## config.mk

```make
export PLATFORM = ihp-sg13g2
export DESIGN_NAME = adc_multich_access_counter_flat
export DESIGN_NICKNAME = d
export VERILOG_FILES = /design/src/rtl/adc_multich_access_counter_if.sv /design/src/rtl/adc_multich_access_counter.sv /design/src/flat_wrapper.sv
export SDC_FILE = /design/constraint.sdc
export NUM_CORES = 1
export LEC_CHECK = 0
export ABC_AREA = 1
export BUFFER_PORTS_ARGS = -buffer_cell sg13g2_buf_4
export CORE_ASPECT_RATIO = 0.75
export CORE_MARGIN = 25
export CORE_UTILIZATION = 45
export DETAILED_ROUTE_END_ITERATION = 8
export HOLD_SLACK_MARGIN = 0.03
export PLACE_DENSITY = 0.69
export SKIP_LAST_GASP = 1
export SYNTH_ARGS = -nofsm -noshare
export SYNTH_HDL_FRONTEND = slang
export SYNTH_SLANG_ARGS = --single-unit
```

## constraint.sdc

```tcl
create_clock -name clk -period 3.8 [get_ports clk]
set_input_delay 0.19 -clock clk [delete_from_list [all_inputs] [get_ports clk]]
set_output_delay 0.19 -clock clk [all_outputs]
set_load 0.01 [all_outputs]
```

## src/rtl/adc_multich_access_counter_if.sv

```systemverilog
// BRAM port snooped by the multi-channel ADC consumer tracker.
// The PS-side BRAM controller drives it; the tracker only listens.
interface adc_multich_access_counter_if #(
  parameter int BRAM_ADDR_BITS = 32
);
  logic [BRAM_ADDR_BITS-1:0] bram_addr;
  logic                      en;
  logic [3:0]                we;

  modport master (output bram_addr, en, we);
  modport slave  (input  bram_addr, en, we);
endinterface

```

## src/rtl/adc_multich_access_counter.sv

```systemverilog
// Per-channel consumer pointer, fill level, irq and overrun tracker.
// Optional ADC_ACCESS_SEQ_CHECK_EN adds a sticky non-sequential-read flag.
module adc_multich_access_counter #(
  parameter int ADC_BITS       = 10,
  parameter int CH_BITS        = 2,
  parameter int NUM_CH         = 4,
  parameter int BRAM_ADDR_BITS = 32
) (
  input  logic                       clk,
  input  logic                       reset,
  input  logic [NUM_CH*ADC_BITS-1:0] ADC_buffer_prod_in,
  output logic [NUM_CH*ADC_BITS-1:0] ADC_buffer_cons_out,
  output logic [NUM_CH*ADC_BITS-1:0] ADC_level_out,
  input  logic [ADC_BITS-1:0]        threshold_in,
  input  logic [NUM_CH-1:0]          clear_in,
  output logic [NUM_CH-1:0]          irq_out,
  output logic [NUM_CH-1:0]          overrun_out,
  output logic [NUM_CH-1:0]          seq_err_out,
  adc_multich_access_counter_if.slave bram
);

  typedef logic [ADC_BITS-1:0] ptr_t;

  logic               rd;
  ptr_t               idx;
  logic [CH_BITS-1:0] ch;
  logic               unused_addr;

  assign rd  = bram.en && (bram.we == 4'b0000);
  assign idx = bram.bram_addr[ADC_BITS+1:2];
  assign ch  = bram.bram_addr[ADC_BITS+CH_BITS+1:ADC_BITS+2];
  assign unused_addr = ^{
    bram.bram_addr[BRAM_ADDR_BITS-1:ADC_BITS+CH_BITS+2],
    bram.bram_addr[1:0]};

  ptr_t              cons_q  [NUM_CH];
  ptr_t              prod_q  [NUM_CH];
  ptr_t              level_q [NUM_CH];
  ptr_t              prod_a  [NUM_CH];
  ptr_t              diff    [NUM_CH];
  logic [NUM_CH-1:0] hit;
  logic [NUM_CH-1:0] prod_chg_q;
  logic [NUM_CH-1:0] cons_chg_q;
  logic [NUM_CH-1:0] irq_q;
  logic [NUM_CH-1:0] ovr_q;

  // Channel selects beyond NUM_CH never match, so they leave state alone
  always_comb begin
    for (int c = 0; c < NUM_CH; c++) begin
      hit[c]    = rd && (ch == CH_BITS'(c));
      prod_a[c] = ADC_buffer_prod_in[c*ADC_BITS +: ADC_BITS];
      diff[c]   = prod_q[c] - cons_q[c];
    end
  end

  always_ff @(posedge clk) begin
    if (!reset) begin
      for (int c = 0; c < NUM_CH; c++) begin
        cons_q[c]  <= '0;
        prod_q[c]  <= '0;
        level_q[c] <= '0;
      end
      prod_chg_q <= '0;
      cons_chg_q <= '0;
      irq_q      <= '0;
      ovr_q      <= '0;
    end else begin
      for (int c = 0; c < NUM_CH; c++) begin
        prod_q[c]     <= prod_a[c];
        prod_chg_q[c] <= prod_a[c] != prod_q[c];
        cons_chg_q[c] <= hit[c];
        if (hit[c]) cons_q[c] <= idx + ptr_t'(1);
        level_q[c] <= diff[c];
        irq_q[c]   <= (threshold_in != '0) &&
                      (diff[c] >= threshold_in);
        // Producer landed on the consumer without a read racing it
        ovr_q[c]   <= (prod_chg_q[c] && !cons_chg_q[c] &&
                       (prod_q[c] == cons_q[c])) ||
                      (ovr_q[c] && !clear_in[c]);
      end
    end
  end

  for (genvar g = 0; g < NUM_CH; g++) begin : g_out
    assign ADC_buffer_cons_out[g*ADC_BITS +: ADC_BITS] = cons_q[g];
    assign ADC_level_out[g*ADC_BITS +: ADC_BITS]       = level_q[g];
  end

  assign irq_out     = irq_q;
  assign overrun_out = ovr_q;

`ifdef ADC_ACCESS_SEQ_CHECK_EN
  logic [NUM_CH-1:0] seq_hit_q;
  logic [NUM_CH-1:0] seq_q;

  always_ff @(posedge clk) begin
    if (!reset) begin
      seq_hit_q <= '0;
      seq_q     <= '0;
    end else begin
      for (int c = 0; c < NUM_CH; c++) begin
        seq_hit_q[c] <= hit[c] && (idx != cons_q[c]);
        seq_q[c]     <= seq_hit_q[c] || (seq_q[c] && !clear_in[c]);
      end
    end
  end

  assign seq_err_out = seq_q;
`else
  assign seq_err_out = '0;
`endif

endmodule

```

## src/flat_wrapper.sv

```systemverilog
// flat-port wrapper written by rule: the top's interface ports become plain ports
module adc_multich_access_counter_flat 
#(
  parameter int ADC_BITS       = 10,
  parameter int CH_BITS        = 2,
  parameter int NUM_CH         = 4,
  parameter int BRAM_ADDR_BITS = 32
)
  (clk, reset, ADC_buffer_prod_in, ADC_buffer_cons_out, ADC_level_out, threshold_in, clear_in, irq_out, overrun_out, seq_err_out, bram_bram_addr, bram_en, bram_we);
  adc_multich_access_counter_if #(.BRAM_ADDR_BITS(BRAM_ADDR_BITS)) bram_i ();
  input  logic clk;
  input  logic reset;
  input  logic [NUM_CH*ADC_BITS-1:0] ADC_buffer_prod_in;
  output logic [NUM_CH*ADC_BITS-1:0] ADC_buffer_cons_out;
  output logic [NUM_CH*ADC_BITS-1:0] ADC_level_out;
  input  logic [ADC_BITS-1:0] threshold_in;
  input  logic [NUM_CH-1:0] clear_in;
  output logic [NUM_CH-1:0] irq_out;
  output logic [NUM_CH-1:0] overrun_out;
  output logic [NUM_CH-1:0] seq_err_out;
  input wire logic [$bits(bram_i.bram_addr)-1:0] bram_bram_addr;
  input wire logic [$bits(bram_i.en)-1:0] bram_en;
  input wire logic [$bits(bram_i.we)-1:0] bram_we;
  assign bram_i.bram_addr = bram_bram_addr;
  assign bram_i.en = bram_en;
  assign bram_i.we = bram_we;
  adc_multich_access_counter #(.ADC_BITS(ADC_BITS), .CH_BITS(CH_BITS), .NUM_CH(NUM_CH), .BRAM_ADDR_BITS(BRAM_ADDR_BITS)) u_core (.clk(clk), .reset(reset), .ADC_buffer_prod_in(ADC_buffer_prod_in), .ADC_buffer_cons_out(ADC_buffer_cons_out), .ADC_level_out(ADC_level_out), .threshold_in(threshold_in), .clear_in(clear_in), .irq_out(irq_out), .overrun_out(overrun_out), .seq_err_out(seq_err_out), .bram(bram_i));
endmodule
```

# Yosys cells after proc, flatten, opt, wreduce, memory -nomap -nowiden

Memories as Yosys holds them, arrays and structs flattened.
Cells that the tools add are included.
Widths: inputs -> output; s select.

Add/subtract/negate cells: 5
Order comparisons: 4
Equality and inequality tests: 11
Mux-type cells: 26
Bitwise operators: 12
Reduce and logical (&&, ||, !) cells: 36

Operator list:

| operator              | number |
|---|---|
| $mux 10               | 12 |
| $eq 10x10->1          | 4 |
| $ge 10x10->1          | 4 |
| $ne 10x10->1          | 4 |
| $sub 10x10->10        | 4 |
| $logic_and 1x1->1     | 21 |
| $mux 1                | 14 |
| $or 1x1->1            | 12 |
| $add 10x1->10 const B | 1 |
| $reduce_bool 10->1    | 1 |
| $logic_not 1->1       | 8 |
| $eq 2x2->1 const B    | 2 |
| $logic_not 4->1       | 1 |
| $logic_or 1x1->1      | 4 |
| $eq 2x1->1 const B    | 1 |
| $logic_not 2->1       | 1 |

Flip-flop bits (word level): 16
Bits in writable memories: 120
Input bits: 93
Output and inout bits: 92
Memories kept: 3

Memories:

| name           | depth | bits a word | rd ports | clocked after memory_dff | wr ports | line                             | text |
|---|---|---|---|---|---|---|---|
| u_core.cons_q  | 4     | 10          | 4        | 0                        | 4        | adc_multich_access_counter.sv:36 | `ptr_t cons_q [NUM_CH];` |
| u_core.level_q | 4     | 10          | 4        | 0                        | 4        | adc_multich_access_counter.sv:38 | `ptr_t level_q [NUM_CH];` |
| u_core.prod_q  | 4     | 10          | 4        | 0                        | 4        | adc_multich_access_counter.sv:37 | `ptr_t prod_q [NUM_CH];` |

# Logic depth before layout (Yosys ltp)

Gate-level depths: netlist of run 1.

Depth after elaboration: 7
Depth in mapped cells: 20

# Least setup slack after synthesis of run 1

No wires, ideal clock.

Kind: reg-to-reg
Start: memory u_core.cons_q[2][1] (netlist bit)
End: register u_core.irq_q[2] (netlist: u_core.irq_out[2])
Data arrival time: 1257 ps
Data required time: 3682 ps
Setup slack: 2425 ps
Cell stages (with the launch flop): 15
Path buffers: 0
Clock period less this slack: 1375 ps
Path through: dfrbpq_1 > xnor2_1 > a21oi_2 > a21oi_2 > nand2_2 > nand2_2 > nand3_1 > nand2_1 > nand3_1 > nand2_2 > nand3_1 > nand3_1 > nand2_2 > nor2_2 > nor2b_1

RTL lines:

| item                           | line                             | text |
|---|---|---|
| start: declaration             | adc_multich_access_counter.sv:36 |  |
| end signal: indexed assignment | adc_multich_access_counter.sv:74 | `irq_q[c] <= (threshold_in != '0) &&` |
| end: declaration               | adc_multich_access_counter.sv:44 | `logic [NUM_CH-1:0] irq_q;` |

==> results of run 1 <==
how the worst max path moves through the flow:
stage	startpoint	end	slack, ns	cells after the start
floorplan	u_core.cons_q[2][1]	u_core.irq_out[2]	2.43	14
global placement	u_core.prod_q[0][2]	u_core.irq_out[0]	2.19	16
detailed placement	u_core.prod_q[0][2]	u_core.irq_out[0]	2.17	16
CTS	u_core.prod_q[0][2]	u_core.irq_out[0]	2.15	16
global route	u_core.prod_q[0][2]	u_core.irq_out[0]	1.97	16
finish	u_core.cons_q[0][0]	u_core.irq_out[0]	2.15	17
tightest hold or removal path, cell delays in order:
cell and delay, ns:
buf_4 0.06, nand2b_1 0.06, a21oi_1 0.06
state kept, by name, summed over array words and instances (netlist names):
name / cells
u_core.irq_out: 4
u_core.overrun_out: 4
u_core.cons_chg_q: 4
u_core.prod_q: 40
u_core.prod_chg_q: 4
u_core.level_q: 40
u_core.cons_q: 40
per-layer routing:
| metal | routed length [um] | part of all wire |
|---|---|---|
| Metal4 | 632 | 0.019 |
| Metal5 | 0 | 0 |
| Metal2 | 17000 | 0.51 |
| Metal3 | 15600 | 0.47 |
final cells by class:
type	count	area, um^2
multi-input cells	662	6040
tie cells	140	1020
inverters	144	789
repair buffers	226	3200
clock inverters	8	43.5
flip-flops and latches	136	6660
fillers	1540	10400
clock buffers	49	1500
repair_timing:
| action | CTS | global route |
|---|---|---|
| gates resized for setup | 0 | 0 |
| hold buffers | 44 | 0 |
| hold endpoints to repair | 44 | 0 |
cell usage in the layout (no fill, tap or decap), drive strengths merged, types with 5 or more instances in the layout:
master       netlist  layout
xnor2             55      55
tiehi              1     136
o21ai             48      48
nand2            242     242
dfrbpq           136     136
a21oi             40      40
buf               31     231
nand4              9       9
nor4              12      12
xor2              30      30
inv              144     152
and2               6       6
dlygate4sd3        0      44
nand3             37      37
a22oi              5       5
nor2             109     109
nand2b            38      38
nor3               7       7
nor2b             17      17
cell families after synthesis:
group,Yosys count,share of synthesized area
simple gates,484,0.285
buf+inv,175,0.0759
flops,136,0.484
compound gates,93,0.0639
xor+xnor,85,0.0896
other cells,2,0.00105
power by group:
| part | internal (mW) | switching, mW |
|---|---|---|
| Combinational | 0.189 | 0.213 |
| Clock | 1.25 | 0.536 |
| Sequential | 2.01 | 0.0225 |
stage by stage:
stage	std cells	hold slack [ns]	utilization	worst slack (ns)	instance area, um^2
5_1_grt	1365	0.0386	0.650	1.97	19300
2_1_floorplan	1113	0.269	-	2.43	14800
4_1_cts	1365	0.0328	0.650	2.15	19300
3_3_place_gp	1264	0.302	0.573	2.19	17000
3_5_place_dp	1264	0.300	0.573	2.17	17000
6_report	1365	0.0467	0.650	2.15	19300
==> flow_summary.toml, run 1 <==
[global_routing]
first_global_vias = 7005
grt_util_metal4 = 0.00208
grt.overflow.total = 0
metal2_usage = 0.205
grt_usage = 0.0882
metal3_usage = 0.152
antenna_found_initial = 0
grt_pass1_wl_um = 49500
grt_start_max_net_pins = 17
grt.busiest_layer = "Metal2"

[worst_setup_path]
cp_top_family = "simple AND/OR/NAND/NOR gates"
crit_chain = "nand2_1 -> a21oi_2 -> nor2_2 -> nor2_2 -> nand2_1 -> nand3_1 -> nand2_1 -> nand2_2 -> nand2_2 -> nand2_1 -> xnor2_1 -> nor2_1 -> nor2_1 -> nand2_1 -> nand2_1 -> nor2_1 -> nor2_1"
setup.worst_path.end_class = "flip-flop"
reg2reg_depth = 17
worstSetupPathType = "reg2reg"
cp_max_fo = 4
cp.arrival_ns = 1.90
critPathLaunchType = "flip-flop"
cp_num_buf_inv = 0
cpPeakStageDelay_ns = 0.23
r2r-end = "u_core.irq_out[0]"
r2r_start = "u_core.cons_q[0][0]"
slowest_stage = "dfrbpq_1"
cp.required_ns = 4.05
timing.reg2reg.setup_slack_ns = 2.15
cp_common_cell = "nand2_1"

[synthesis]
ys_seq_area_frac = 0.484
yosysTopAreaCellShare = 0.484
synth_seq_cells = 136
synth_most_common_cell = "nand2_1"
synth-main-ff-cell = "dfrbpq_1"
synth_cell_types = 29
yosys.area.top_type = "dfrbpq_1"
ys_top_cells_by_count = "220 x nand2_1, 141 x inv_1, 136 x dfrbpq_1, 104 x nor2_1, 55 x xnor2_1"
synth_area_um2 = 13800
synthTopCellsByArea = "dfrbpq_1 48%, nand2_1 12%, xnor2_1 5.8%"
yosys_warnings = 1
synthCells = 975
syn_avg_cell_area_um2 = 14.1

[clocking]
numCtsBuffers = 49
clock-sinks = 136
cts_max_level = 5
cts_setup_buffers = 0
worstSkewPairLatency_ns = 0.37
path_clk_slew_ns = 0.03
cts_tree = "built"
root_buffer = "buf_8"
cts_buffer_depth = 3

[die]
ioPinCount = 185
initial_core_util = 0.464
die_y_um = 201
die_x_um = 252
core_um2 = 29600
die_area_um2 = 50800
std_cell_rows = 39
nWellTaps = 0

[timing]
layout_min_cycle_time_ns = 1.65
drv_fanout = 1
slew_headroom = 0.799
slew_violations = 0
min_period_over_period = 0.433
hold_viol = 0
worstMarginPinSlew_ns = 0.504
timing.fmax_ghz = 0.607
rsz0062_at_grt = "no"
fin_setup_tns_ns = 0
skew_ns = 0.00769
setup_viol_count_final = 0

[min_path]
hold_end = "u_core.overrun_out[1]"
min-delay-start = "clear_in[1]"
hold_class = "in2reg"
hold_path_depth = 3

[drt]
drt_iter0_markers = 265
vias = 6665
drc_errors = 0
via_per_inst = 4.88
routed_wl_um = 33200
wl_per_cell_um = 24.4
drt_first_pass_iters = 4
antenna_left = 0

[pwr]
power.density_nw_per_um2 = 219
ir_drop_mv = 9.28
leakage_nw = 787
p_total_mw = 4.22

[run]
cap_violations = 0

[placed_design]
io_buffers = 160
gp_congestion = 0.533
dp_hpwl_um = 26700

[layout]
layout-drive-gt1-share = 0.181
diodes = 0
nets = 1452
synthToLayoutAreaGrowth_pct = 39.9

[status]
violations = "max-fanout violations"
status = "finished with violations"
(Power assumes the default switching activity.)
==> run 2: changes to the inputs <==
Settings changed: ABC_AREA 1 to 0, PLACE_DENSITY 0.69 to 0.71.
Clock period 3.8 ns to 1.4 ns, I/O delays scaled along.
==> run 2 against run 1 <==
The run ends with max-fanout violations, negative setup slack unresolved. Sequential share of layout area down 5.9 points. Count of clock-buffer cells in the layout up 3. Cell count up 26%. Die area up 7.2%. Final area up 21%. Sequential cell count unchanged. Critical endpoint is now u_core.irq_out[1]. Largest cell class is now multi-input combinational cells. Largest power group unchanged.
==> flow_summary.toml, run 2 <==
[layout]
nets = 1798
final_cells = 1714
largestRegisters = "u_core.cons_q x40, u_core.level_q x40, u_core.prod_q x40"
layout_commonest_cell = "buf_1"
final_cell_mix = "334 x buf_1, 163 x buf_4, 136 x tiehi, 122 x dfrbpq_1"
layout-drive-gt1-share = 0.184
num-fill-cells = 1588
diodes = 0
synthToLayoutAreaGrowth_pct = 54.8
final_area_um2 = 23300

[timing]
setup_viol_count_final = 18
hold_viol = 0
fin_ws_ns = -0.498
layout_min_cycle_time_ns = 1.90
worstMarginPinSlew_ns = 0.458
skew_ns = 0.00600
slew_headroom = 0.817
min_period_over_period = 1.36
timing.fmax_ghz = 0.527
hold_ws_ns = 0.0522
slew_violations = 0
rsz0062_at_grt = "yes"
drv_fanout = 1

[global_routing]
grt.overflow.total = 0
grt_pass1_wl_um = 64700
first_global_vias = 9463
grt_usage = 0.104
grt_start_max_net_pins = 17
antenna_found_initial = 0

[pwr]
intPower_mw = 9.40
p_seq_frac = 0.475
combPwrFrac = 0.100
power.share.clock = 0.426
power_switching_mw = 2.10
p_total_mw = 11.5
switching_share = 0.183
leakage_nw = 757
ir_drop_mv = 27.2
power.density_nw_per_um2 = 494

[synthesis]
synth-main-ff-cell = "dfrbpq_1"
synth_most_common_cell = "dfrbpq_1"
synthCells = 1002
synth_seq_cells = 136
synthTopCellsByArea = "dfrbpq_1 44%, xor2_1 5.2%, o21ai_1 5.1%"
synth_cell_types = 36
yosys_warnings = 1
synth_area_um2 = 15000
yosys.area.top_type = "dfrbpq_1"
yosysTopAreaCellShare = 0.443
syn_avg_cell_area_um2 = 15.0
ys_top_cells_by_count = "136 x dfrbpq_1, 88 x nand2_1, 85 x o21ai_1, 72 x nor2_1, 65 x and2_1"
ys_seq_area_frac = 0.443

[status]
violations = "max-fanout violations, negative setup slack"
status = "finished with violations"

[worst_setup_path]
critPathLaunchType = "flip-flop"
cp.arrival_ns = 2.12
setup.worst_path.end_class = "flip-flop"
r2r_start = "u_core.prod_q[0][11]"
cp.required_ns = 1.62
startpoint = "u_core.prod_q[0][11]"
worstSetupPathType = "reg2reg"
cp_max_fo = 4

[drt]
drt_iter0_markers = 504
wl_per_cell_um = 24.7
routed_wl_um = 42300
drc_errors = 0
via_per_inst = 5.34
drt_first_pass_iters = 4
antenna_left = 0
vias = 9152

[clocking]
path_clk_slew_ns = 0.03
cts_tree = "built"
worstSkewPairLatency_ns = 0.37
clock-sinks = 136
root_buffer = "buf_8"
numCtsBuffers = 49
cts_buffer_depth = 3
cts_max_level = 5

[die]
nWellTaps = 0
initial_core_util = 0.461
die_x_um = 261
ioPinCount = 185
core_um2 = 32700
std_cell_rows = 41
die_y_um = 208
die_area_um2 = 54400

[placed_design]
dpl.cell_count = 1561
io_buffers = 160
post_dp_cell_area_um2 = 20300
gp_congestion = 0.550
dp_hpwl_um = 33400

[min_path]
hold_class = "in2reg"
min-delay-start = "bram_bram_addr[13]"

[run]
cap_violations = 0
-- run 2: cell types whose count changed after synthesis, moves of 19 or more --
cell	previous run	this run
buf_1	28	50
nor2_1	104	72
inv_1	141	51
nand2_2	22	0
nand2_1	220	88
and2_1	6	65
o21ai_1	48	85
nor3_1	7	26
xor2_1	30	54
a221oi_1	0	28
nor4_1	12	32
-- run 2: layer usage --
metal	GRT usage	share of wire	wire length, um	vias up
Metal1	-	-	-	4812
Metal2	0.256	0.52	21900	4090
Metal3	0.165	0.44	18600	248
Metal4	0.00643	0.044	1850	2
Metal5	0	0.00035	15	-
-- run 2: through the flow --
stage                     utilization  setup TNS, ns  worst slack, ns
after global routing            0.713          -7.02           -0.635
after detailed placement        0.622          -4.10           -0.564
final                           0.713          -4.76           -0.498
after floorplan                     -          -1.89           -0.324
after CTS                       0.710          -4.28           -0.456
after global placement          0.622          -3.41           -0.432
-- run 2: power by group through the flow --
stage	Clock [mW]	Combinational [mW]	Sequential, mW
floorplan	0	0.513	5.49
global placement	0	0.978	5.49
detailed placement	0	0.994	5.49
finish	4.89	1.15	5.46
CTS	4.93	1.11	5.46
global route	5.13	1.25	5.47
-- run 2: cell type report --
cell class / count / area, um^2 / share of cell area
Clock buffer: 52 / 1530 / 0.0655
Clock inverter: 8 / 43.5 / 0.00187
Inverter: 51 / 278 / 0.0119
Multi-Input combinational cell: 751 / 7860 / 0.338
Sequential cell: 136 / 6690 / 0.287
Tie cell: 140 / 1020 / 0.0436
Timing Repair Buffer: 576 / 5880 / 0.252
-- run 2: timing repair --
action	in CTS	in global routing
setup buffers	52	6
hold buffers	48	0
cloned	0	0
resized for setup	31	30
hold endpoints to repair	53	0
endpoints found under the setup margin	16	23
pin swaps	41	32
-- run 2: cells by family after synthesis --
| family | Yosys count | synth area share |
|---|---|---|
| compound gates | 193 | 0.132 |
| xor+xnor | 93 | 0.0897 |
| buf+inv | 113 | 0.0518 |
| flops | 136 | 0.443 |
| mux | 2 | 0.00241 |
| other cells | 2 | 0.000965 |
| simple gates | 463 | 0.280 |
-- run 2: path summary, 6_finish.rpt --
| kind | end | slack (ns) | depth (start not counted) |
|---|---|---|---|
| worst max-delay path | u_core.irq_out[1] | -0.50 | 14 |
| worst min-delay path | u_core.cons_chg_q[1] | 0.05 | 5 |
| worst max register to register | u_core.irq_out[1] | -0.50 | 14 |
| worst min register to register | u_core.overrun_out[2] | 0.31 | 2 |
-- run 2: worst max-delay path: stages, from the launching register on --
cell,delay (ns)
dfrbpq_2,0.20
nand2b_1,0.09
buf_1,0.09
a21oi_2,0.08
buf_1,0.08
xor2_1,0.13
buf_2,0.12
o21ai_1,0.07
a21oi_2,0.09
a22oi_1,0.09
a221oi_1,0.21
nor4_2,0.11
nor3_1,0.13
o21ai_1,0.09
a221oi_1,0.16
==> run 3: changes to the inputs <==
Settings changed: CTS_BUF_LIST from default to sg13g2_buf_4, SKIP_CTS_REPAIR_TIMING from default to 1.
==> run 3 against run 2 <==
The run still ends with max-fanout violations, negative setup slack unresolved. Routed wire length down 2.0%. Critical endpoint unchanged. Sequential power is essentially flat. Largest cell class unchanged. Highest routed layer unchanged. Setup slack worse by 0.042 ns.
==> flow_summary.toml, run 3 (synthesis gave the netlist of run 2 again) <==
[placed_design]
dpl.cell_count = 1561
io_buffers = 160
gp_congestion = 0.550
dp_hpwl_um = 33400

[global_routing]
grt_pass1_wl_um = 61100
grt_start_max_net_pins = 17
first_global_vias = 8996
antenna_found_initial = 0
grt.overflow.total = 0
grt_usage = 0.0985

[drt]
via_per_inst = 5.34
routed_wl_um = 41500
drt_iter0_markers = 498
drc_errors = 0
wl_per_cell_um = 24.6
drt_first_pass_iters = 4
antenna_left = 0
vias = 9023

[worst_setup_path]
cp.arrival_ns = 2.20
setup.worst_path.end_class = "flip-flop"
critPathLaunchType = "flip-flop"
worstSetupPathType = "reg2reg"
cp_max_fo = 4
cp.required_ns = 1.66

[run]
cap_violations = 0

[clocking]
cts_max_level = 5
clock-sinks = 136
numCtsBuffers = 49
cts_buffer_depth = 3
worstSkewPairLatency_ns = 0.40
cts_tree = "built"
root_buffer = "buf_4"
path_clk_slew_ns = 0.04

[die]
ioPinCount = 185
nWellTaps = 0
initial_core_util = 0.461
std_cell_rows = 41
core_um2 = 32700
die_x_um = 261
die_y_um = 208
die_area_um2 = 54400

[timing]
slew_headroom = 0.811
drv_fanout = 1
worstMarginPinSlew_ns = 0.474
rsz0062_at_grt = "yes"
timing.fmax_ghz = 0.515
fin_ws_ns = -0.540
layout_min_cycle_time_ns = 1.94
hold_viol = 0
min_period_over_period = 1.39
slew_violations = 0
setup_viol_count_final = 16
fin_setup_tns_ns = -4.77
skew_ns = 0.0112

[layout]
final_cells = 1690
diodes = 0
largestRegisters = "u_core.cons_q x40, u_core.level_q x40, u_core.prod_q x40"
synthToLayoutAreaGrowth_pct = 48.2
nets = 1774
final_cell_mix = "312 x buf_1, 212 x buf_4, 136 x tiehi, 123 x dfrbpq_1, 86 x nand2_1"
layout_commonest_cell = "buf_1"
layout-drive-gt1-share = 0.180

[status]
status = "finished with violations"
violations = "max-fanout violations, negative setup slack"

[pwr]
leakage_nw = 780
p_total_mw = 8.95
ir_drop_mv = 13.2
power.density_nw_per_um2 = 401

[min_path]
hold_class = "in2reg"
-- run 3: changes by cell type in the layout (fill, tap and decap cells not counted), sizes merged --
cell | previous run | this run
dlygate4sd3 | 48 | 49
buf | 580 | 552
inv | 59 | 62
-- run 3: path summary, 6_finish.rpt --
kind / to / from / slack [ns] / depth (start not counted)
max: u_core.irq_out[1] / u_core.cons_q[1][0] / -0.54 / 12
min reg2reg: u_core.overrun_out[2] / u_core.overrun_out[2] / 0.31 / 2
max reg2reg: u_core.irq_out[1] / u_core.cons_q[1][0] / -0.54 / 12
min: u_core.cons_q[1][8] / bram_bram_addr[10] / 0.08 / 3
-- run 3: report_power, final --
| group | internal (mW) | total [mW] | switching, mW |
|---|---|---|---|
| logic | 0.561 | 1.14 | 0.576 |
| registers | 5.38 | 5.44 | 0.0548 |
| clock network | 1.30 | 2.37 | 1.07 |
| total | 7.24 | 8.95 | 1.70 |
-- run 3: critical path, cell delays in order (launching register included) --
cell and delay (ns):
dfrbpq_2 0.19, nor2b_2 0.11, a221oi_1 0.08, buf_2 0.12, o21ai_1 0.12, nand3_1 0.12, a221oi_1 0.21, xnor2_1 0.19
nor2_1 0.08, nor4_2 0.24, nor4_2 0.10, nor4_2 0.15, a221oi_1 0.11
-- run 3: area by class of cell --
cell class | instances | area (um^2)
Sequential cell | 136 | 6690
Multi-Input combinational cell | 751 | 7860
Inverter | 51 | 278
Clock buffer | 49 | 711
Fill cell | 1692 | 10300
Timing Repair Buffer | 552 | 5700
Tie cell | 140 | 1020
Clock inverter | 11 | 59.9
-- run 3: per-layer routing --
metal	share of wire	routed length, um	global-route usage	up-vias
Metal1	-	-	-	4768
Metal5	0.000072	3	0	-
Metal3	0.45	18600	0.164	233
Metal4	0.032	1320	0.00497	2
Metal2	0.52	21600	0.233	4020
-- run 3: per-stage QoR --
stage	setup WS, ns	util	instance area (um^2)	hold WS (ns)
after floorplan	-0.324	-	16100	0.157
after global placement	-0.432	0.622	20300	0.226
after detailed placement	-0.564	0.622	20300	0.227
after CTS	-0.564	0.646	21100	-0.201
after global routing	-0.685	0.683	22300	0.0428
final	-0.540	0.683	22300	0.0796
